`src/rtl/crossing_pkg.sv`:
```
// Shared types and elaboration helpers for the crossing-register controllers.
package crossing_pkg;

  typedef enum logic [1:0] {
    ST_IDLE     = 2'd0,
    ST_LOAD     = 2'd1,
    ST_SETTLE   = 2'd2,
    ST_WAIT_ACK = 2'd3
  } state_e;

  // True when a timer of width tw can represent the value lim.
  function automatic bit timerw_ok(input int unsigned tw, input int unsigned lim);
    if (tw >= 32) return 1'b1;
    return ((64'd1 << tw) > 64'(lim));
  endfunction

endpackage

```
`src/rtl/crossing_ctrl_timer.sv`:
```
// Saturating up-counter with synchronous clear and a sticky limit flag.
// The flag only returns to 0 on reset; clearing the count leaves it alone.
module crossing_ctrl_timer #(
  parameter int unsigned LIMIT = 1024,
  parameter int unsigned TW    = 11
) (
  input  logic CLK,
  input  logic RST,
  input  logic i_clr,
  input  logic i_inc,
  output logic o_flag
);

  localparam logic [TW-1:0] LIMIT_W  = TW'(LIMIT);
  localparam logic [TW-1:0] LIMIT_M1 = TW'(LIMIT - 1);

  logic [TW-1:0] r_count;

  // Count up to LIMIT and hold; the flag rises together with the count reaching LIMIT.
  always_ff @(posedge CLK) begin
    if (RST) begin
      r_count <= '0;
      o_flag  <= 1'b0;
    end else if (i_clr) begin
      r_count <= '0;
    end else if (i_inc && (r_count != LIMIT_W)) begin
      r_count <= r_count + 1'b1;
      if (r_count == LIMIT_M1) o_flag <= 1'b1;
    end
  end

endmodule

```
`src/rtl/crossing_reg_ctrl.sv`:
```
// Source-side sequencer for a no-reset crossing register.
// Loads the register, lets it settle, flips REQ_TOG, then waits for the
// matching ACK_TOG. Enqueues during a transfer coalesce into one shadow slot.
//
// state     | meaning
// ----------+---------------------------------------------------------
// IDLE      | nothing in flight, shadow empty
// LOAD      | REG_EN high, crossing register captures REG_D
// SETTLE    | holding REG_D stable before the request toggle flips
// WAIT_ACK  | request outstanding, waiting for ACK_TOG == REQ_TOG
module crossing_reg_ctrl
  import crossing_pkg::*;
#(
  parameter int unsigned width      = 1,
  parameter int unsigned holdCycles = 2,
  parameter int unsigned timeout    = 1024,
  parameter int unsigned timerw     = 11
) (
  input  logic             CLK,
  input  logic             RST,
  input  logic             ENQ_VALID,
  input  logic [width-1:0] ENQ_DATA,
  output logic             REG_EN,
  output logic [width-1:0] REG_D,
  output logic             REQ_TOG,
  input  logic             ACK_TOG,
  output logic             BUSY,
  output logic             OVERWRITE,
  output logic             TIMEOUT
);

  localparam int unsigned CNTW = $clog2(holdCycles + 1);

  if (holdCycles < 1) begin : g_bad_hold
    $error("crossing_reg_ctrl: holdCycles must be at least 1");
  end
  if (timeout < 1) begin : g_bad_timeout
    $error("crossing_reg_ctrl: timeout must be at least 1");
  end
  if (!timerw_ok(timerw, timeout)) begin : g_bad_timerw
    $error("crossing_reg_ctrl: timerw too narrow for timeout");
  end

  state_e            r_state;
  logic [CNTW-1:0]   r_cnt;
  logic [width-1:0]  r_shadow;
  logic              r_shadow_vld;

  logic w_ack;
  logic w_settle_done;
  logic w_capture;
  logic w_tmr_clr;
  logic w_tmr_inc;

  // Ack is only meaningful in WAIT_ACK; elsewhere the toggles match trivially.
  assign w_ack         = (ACK_TOG == REQ_TOG);
  assign w_settle_done = (r_state == ST_SETTLE) && (r_cnt == CNTW'(1));
  assign w_capture     = ENQ_VALID && (r_state != ST_IDLE) &&
                         !((r_state == ST_WAIT_ACK) && w_ack);
  assign w_tmr_clr     = w_settle_done;
  assign w_tmr_inc     = (r_state == ST_WAIT_ACK);

  // Transfer sequencing FSM with registered outputs and shadow slot.
  always_ff @(posedge CLK) begin
    if (RST) begin
      r_state      <= ST_IDLE;
      r_cnt        <= '0;
      r_shadow     <= '0;
      r_shadow_vld <= 1'b0;
      REG_EN       <= 1'b0;
      REG_D        <= '0;
      REQ_TOG      <= 1'b0;
      BUSY         <= 1'b0;
      OVERWRITE    <= 1'b0;
    end else begin
      REG_EN    <= 1'b0;
      OVERWRITE <= 1'b0;

      // Mid-transfer enqueue: newest value wins, report a discarded one.
      if (w_capture) begin
        r_shadow     <= ENQ_DATA;
        r_shadow_vld <= 1'b1;
        OVERWRITE    <= r_shadow_vld;
      end

      case (r_state)
        ST_IDLE: begin
          if (ENQ_VALID) begin
            REG_D   <= ENQ_DATA;
            REG_EN  <= 1'b1;
            BUSY    <= 1'b1;
            r_state <= ST_LOAD;
          end
        end
        ST_LOAD: begin
          r_cnt   <= CNTW'(holdCycles);
          r_state <= ST_SETTLE;
        end
        ST_SETTLE: begin
          r_cnt <= r_cnt - 1'b1;
          if (w_settle_done) begin
            REQ_TOG <= ~REQ_TOG;
            r_state <= ST_WAIT_ACK;
          end
        end
        ST_WAIT_ACK: begin
          if (w_ack) begin
            if (ENQ_VALID) begin
              REG_D        <= ENQ_DATA;
              REG_EN       <= 1'b1;
              r_shadow_vld <= 1'b0;
              OVERWRITE    <= r_shadow_vld;
              r_state      <= ST_LOAD;
            end else if (r_shadow_vld) begin
              REG_D        <= r_shadow;
              REG_EN       <= 1'b1;
              r_shadow_vld <= 1'b0;
              r_state      <= ST_LOAD;
            end else begin
              BUSY    <= 1'b0;
              r_state <= ST_IDLE;
            end
          end
        end
        default: r_state <= ST_IDLE;
      endcase
    end
  end

  crossing_ctrl_timer #(
    .LIMIT (timeout),
    .TW    (timerw)
  ) u_timer (
    .CLK    (CLK),
    .RST    (RST),
    .i_clr  (w_tmr_clr),
    .i_inc  (w_tmr_inc),
    .o_flag (TIMEOUT)
  );

endmodule

```
`config.mk`:
```
export PLATFORM = asap7
export DESIGN_NAME = crossing_reg_ctrl
export DESIGN_NICKNAME = d
export VERILOG_FILES = /design/src/rtl/crossing_pkg.sv /design/src/rtl/crossing_ctrl_timer.sv /design/src/rtl/crossing_reg_ctrl.sv
export SDC_FILE = /design/constraint.sdc
export NUM_CORES = 1
export LEC_CHECK = 0
export BUFFER_PORTS_ARGS = -buffer_cell BUFx2_ASAP7_75t_R
export CAP_MARGIN = 20
export CORE_ASPECT_RATIO = 1.1
export CORE_MARGIN = 2
export CORE_UTILIZATION = 50
export CORNER = BC
export CTS_CLUSTER_SIZE = 30
export DETAILED_ROUTE_END_ITERATION = 8
export GPL_TIMING_DRIVEN = 0
export MAX_ROUTING_LAYER = M5
export PLACE_DENSITY = 0.75
export SYNTH_ARGS = -nofsm -noshare
export SYNTH_HDL_FRONTEND = slang
export SYNTH_SLANG_ARGS = --single-unit
```
`constraint.sdc`:
```
# times in ps, capacitances in fF
create_clock -name CLK -period 220 [get_ports CLK]
set_clock_uncertainty 15 [all_clocks]
set_input_delay 11 -clock CLK [delete_from_list [all_inputs] [get_ports CLK]]
set_output_delay 11 -clock CLK [all_outputs]
set_load 1 [all_outputs]
```
==> results of run 1 <==
layout make-up:
cell class / instances / area, um^2
timing repair buffer: 19 / 1.385
multi-input combinational: 81 / 8.427
tap: 42 / 1.225
sequential: 23 / 6.707
inverter: 16 / 0.6998
clock buffer: 4 / 0.6561
fill: 160 / 10.76
buffer: 5 / 0.4520
timing repair:
action                    4_1_cts  5_1_grt
hold endpoints to repair       11        0
setup buffers                   0        0
hold buffers                   10        0
cells by family after synthesis:
family,Yosys count
XOR/XNOR,6
AO/OA/AOI/OAI,20
flip-flops,23
buffers and inverters,21
AND/OR/NAND/NOR,55
state kept, by name (all words and copies together), names as in the netlist:
register and flops:
u_timer.r_count 11, r_cnt 2, REG_D 1, r_state 2
REG_EN 1, OVERWRITE 1, BUSY 1, REQ_TOG 1
r_shadow_vld 1, u_timer.o_flag 1, r_shadow 1
metrics by stage:
stage	util	power [W]
after floorplan	-	0.0002313
after global placement	0.5993	0.0002400
after detailed placement	0.5993	0.0002407
after CTS	0.6450	0.0003719
after global routing	0.6450	0.0003796
final	0.6450	0.0003705
tightest hold or removal path: stages:
cell,delay (ps)
BUFx2,10
BUFx2,12
BUFx2,15
NOR2x1,10
AND3x1,12
routing by layer:
metal / track usage / vias to the layer above / routed length (um) / share of wire
M3: 0.06303 / 32 / 115 / 0.45
M4: 0.01514 / 6 / 18 / 0.070
M7: - / - / 0 / 0
M1: - / 466 / - / -
M2: 0.08295 / 556 / 119 / 0.46
M6: - / 0 / 0 / 0
M5: 0.01039 / 0 / 4 / 0.016
cells in the final DEF, fill, tap and decap left out, types with 2 or more instances in the layout:
master    synthesis  layout
NAND2x1           6       6
XNOR2x2           2       2
BUFx2             3      25
AOI21x1           2       2
INVx1            16      16
AND2x2            8       8
OAI21x1           4       4
OR3x1             7       7
AND4x1            4       4
OA211x2           2       2
AND3x1           13      13
AOI211x1          3       3
AO21x1            7       7
OR2x2             6       6
OR5x1             2       2
DFFHQNx1         23      23
XOR2x2            3       3
NOR2x1            3       3
power breakdown:
part,internal [W],switching [W],leakage [nW]
combinational,0.0000323,0.0000311,7.73
sequential,0.000169,0.00000640,3.77
clock,0.0000792,0.0000522,0.587
total,0.000281,0.0000898,12.1
worst max path at each step:
stage	startpoint	to	slack, ps	depth (start not counted)
after floorplan	r_state[1]	u_timer.r_count[7]	27	6
after global placement	r_state[1]	u_timer.r_count[7]	22	6
after detailed placement	r_state[1]	u_timer.r_count[7]	21	6
after CTS	r_state[1]	u_timer.r_count[7]	21	6
after global routing	r_state[1]	u_timer.r_count[7]	18	6
final	r_state[1]	u_timer.r_count[7]	21	6
==> impl_metrics.tcl, run 1 <==
set metrics [dict create \
    worstSetupStartpointType "register" \
    area_growth_pct 20.05 \
    ff2ff_setup_slack_ps 21 \
    hp-class "in2reg" \
    hpwl_um 187.9 \
    max_cap_viol_count 0 \
    route.detailed.drc 0 \
    reg2reg_to "u_timer.r_count[7]" \
    arrival_ps 214 \
    synth.area.top_cells "DFFHQNx1, AND3x1, AND2x2" \
    start_util 0.5373 \
    synth_comb_area_leader "simple AND/OR/NAND/NOR gates" \
    finalMaxSlewViolations 0 \
    path_buf_inv 2 \
    clkTransAtPathRegs_ps 32 \
    ys.flop_type "DFFHQNx1" \
    synthAdderAreaFrac 0 \
    cpLargestDelayFamily "simple AND/OR/NAND/NOR gates" \
    port_buffers 9 \
    syn_nets 130 \
    r2r_start "r_state[1]" \
    synthMostInstantiatedCell "DFFHQNx1" \
    cp-end-kind "register" \
    die_w_um 9.441 \
    dp_cells 176 \
    placed_area_um2 18.17 \
    cp_cell_sequence "BUFx6f > OR5x1 > BUFx3 > OR3x1 > XOR2x2 > AND2x2" \
    ant_nets 0 \
    nNetsFinal 154 \
    syn_area_um2 16.29 \
    fin_setup_tns_ps 0 \
    wirelength_um 258 \
    cts_resized 0 \
    via_count 1060 \
    vdd_drop_max_mv 13.21 \
    clockBufferDepth 2 \
    required_ps 235 \
    core_um2 30.31 \
    die_h_um 9.985 \
    synthCells 125 \
    status "completed" \
    first_pass_iters 3 \
    drive_gt1_frac 0.3581 \
    slowest_delay_ps 42 \
    synth.top_cells.by_count "DFFHQNx1, INVx1, AND3x1" \
    p_leak_nw 12.08 \
    timing.fmax_ghz 5.035 \
    crit_type "reg2reg" \
    io_pins 11 \
    viasPerCell 5.579 \
    setup_violations 0 \
    post-route-min-period_ps 198.6 \
    crit_slowest_cell "DFFHQNx1" \
    finalHoldViolCount 0 \
    fin_crit_sh 0.9028 \
    std_cell_rows 21 \
    netlist.area_leader.share 0.4118 \
    clock-sinks 23 \
    grt_usage 0.04568 \
    min_from "RST" \
    yosysTopAreaCell "DFFHQNx1" \
    async_reset_ff_frac 0 \
    htreeDepth 1 \
    overflow 0 \
    syn_avg_cell_area_um2 0.1303 \
    cts_tree "built" \
    holdPathEnd "u_timer.r_count[5]" \
    tightest_slew_ps 37.18 \
    worst_r2r_path_depth 6 \
    cts-buffers-inserted 3 \
    synth_xor_area_frac 0.05998 \
    grt_pass1_wl_um 441 \
    worst-path-max-fanout 10 \
    ys_seq_area_frac 0.4118 \
    wl_per_cell_um 1.358 \
    cts_root_buf "BUFx2" \
    diodes 0 \
    layoutNonFillerInstCount 190 \
    clk_latency_ps 37 \
    gp_congestion 0.5116 \
    whs_path_depth 5 \
    synth_compound_area_frac 0.1423 \
    ys_types 29 \
    final_design_area_no_fill_um2 19.55 \
    synth_warnings 1 \
    setup_ws_ps 21.38 \
    hold_slack_ps 4.255 \
    drtIter0Drc 11 \
    dieArea_um2 94.27 \
    grt_pass1_vias 1017 \
    ys_seq_elements 23 \
    yosys.area_share.simple 0.3151 \
    grt_max_degree 15 \
    slew_headroom 0.8838 \
    place_ws_ps 21.15 \
    rsz0062_at_grt "no" \
    power_density_nw_per_um2 18950 \
]
No activity file was read; power rests on OpenSTA's default activity.
==> inputs of run 2 (changes only) <==
==> constraint.sdc (replaced) <==
# times in ps, capacitances in fF
create_clock -name CLK -period 230 [get_ports CLK]
set_clock_uncertainty 15 [all_clocks]
set_input_delay 34.5 -clock CLK [delete_from_list [all_inputs] [get_ports CLK]]
set_output_delay 34.5 -clock CLK [all_outputs]
set_load 1 [all_outputs]
==> run 2 against run 1 <==
Net effect: register-to-register slack improved by 9.8 ps; global-route usage fell by 0.29 points; wire length decreased by 5.8%; clock-buffer cell count is the same; critical endpoint unchanged; largest power group unchanged; highest routed layer unchanged.
==> impl_metrics.tcl, run 2 (synthesis gave the netlist of run 1 again) <==
set metrics [dict create \
    status "completed" \
    required_ps 245 \
    std_cell_rows 21 \
    first_pass_iters 2 \
    crit_type "reg2reg" \
    area_growth_pct 16.02 \
    io_pins 11 \
    n_fill_cell 163 \
    grt_pass1_wl_um 411 \
    p_leak_nw 11.68 \
    ctsHoldBuffers 1 \
    rsz0062_at_grt "no" \
    cts_tree "built" \
    wl_m3_um 101 \
    wl_m2_um 116 \
    die_h_um 9.985 \
    setup_violations 0 \
    layoutNonFillerInstCount 181 \
    clk_latency_ps 37 \
    finalMaxSlewViolations 0 \
    start_util 0.5373 \
    cts_resized 0 \
    hpwl_um 187.9 \
    layout_common_cells "DFFHQNx1, INVx1, BUFx2" \
    finalHoldViolCount 0 \
    cts-buffers-inserted 3 \
    timing.fmax_ghz 5.029 \
    diodes 0 \
    max_cap_viol_count 0 \
    arrival_ps 214 \
    clockBufferDepth 2 \
    cp-end-kind "register" \
    die_w_um 9.441 \
    grt_pass1_vias 972 \
    power_density_nw_per_um2 18550 \
    ant_nets 0 \
    dp_cells 176 \
    htreeDepth 1 \
    hp-class "in2reg" \
    highest_layer "M5" \
    tightest_slew_ps 38.57 \
    largest_reg_flops 11 \
    top_register "u_timer.r_count" \
    route.detailed.drc 0 \
    slew_headroom 0.8795 \
    overflow 0 \
    worst-path-max-fanout 10 \
    dieArea_um2 94.27 \
    wirelength_um 243 \
    core_um2 30.31 \
    nNetsFinal 145 \
    drtIter0Drc 14 \
    gp_congestion 0.5116 \
    fin_setup_tns_ps 0 \
    port_buffers 9 \
    grt_max_degree 15 \
    drive_gt1_frac 0.3165 \
    reg_top3 "u_timer.r_count x11, r_cnt x2, r_state x2" \
    postCtsSetupBuffers 0 \
    grt_usage 0.04278 \
    wl_m4_um 19 \
    fin_crit_sh 0.8646 \
    viasPerCell 5.680 \
    post-route-min-period_ps 198.9 \
    clkTransAtPathRegs_ps 31 \
    via_count 1028 \
    final_core_util 0.6234 \
    clock-sinks 23 \
    fin_total_pwr_w 0.0003505 \
    cts_root_buf "BUFx2" \
    vdd_drop_max_mv 12.47 \
    worstSetupStartpointType "register" \
    layout_commonest_cell "DFFHQNx1" \
    wl_per_cell_um 1.343 \
]
run 2: cell types whose count changed in the layout (fill, tap and decap cells not counted):
cell,delta
BUFx2,-9
run 2: cell type report:
class                      instances  area, um^2  area share
timing repair buffer              10      0.7290     0.03858
tap                               42       1.225     0.06481
clock buffer                       4      0.6561     0.03472
buffer                             5      0.4520     0.02392
sequential                        23       6.707      0.3549
multi-input combinational         81       8.427      0.4460
inverter                          16      0.6998     0.03704
run 2: layer usage:
| layer | GRT usage | up-vias |
|---|---|---|
| M7 | - | - |
| M6 | - | 0 |
| M5 | 0.01169 | 0 |
| M4 | 0.01384 | 6 |
| M3 | 0.05624 | 40 |
| M2 | 0.07955 | 534 |
| M1 | - | 448 |
run 2: metrics by stage:
stage	area (um^2)	setup slack, ps	hold slack, ps
global placement	18.17	31.80	21.13
floorplan	16.29	37.14	20.32
detailed placement	18.17	31.15	21.44
finish	18.90	31.14	7.936
CTS	18.90	31.42	7.960
global route	18.90	27.72	6.873
run 2: worst paths after layout:
| kind | startpoint | endpoint | slack (ps) | cells past startpoint |
|---|---|---|---|---|
| setup / recovery | r_state[1] | u_timer.r_count[7] | 31 | 6 |
| hold / removal | ENQ_VALID | REG_D | 8 | 3 |
| setup reg to reg | r_state[1] | u_timer.r_count[7] | 31 | 6 |
| hold reg to reg | u_timer.o_flag | u_timer.o_flag | 23 | 1 |
run 2: power breakdown:
part	total [W]	switching, W	leakage [nW]	internal [W]
clock	0.000126	0.0000501	0.587	0.0000758
sequential	0.000168	0.00000613	3.77	0.000162
combinational	0.0000566	0.0000286	7.33	0.0000280
run 2: critical path: stages (launching register included):
cell	delay [ps]
DFFHQNx1	42
BUFx6f	18
OR5x1	26
BUFx3	19
OR3x1	28
XOR2x2	27
AND2x2	14
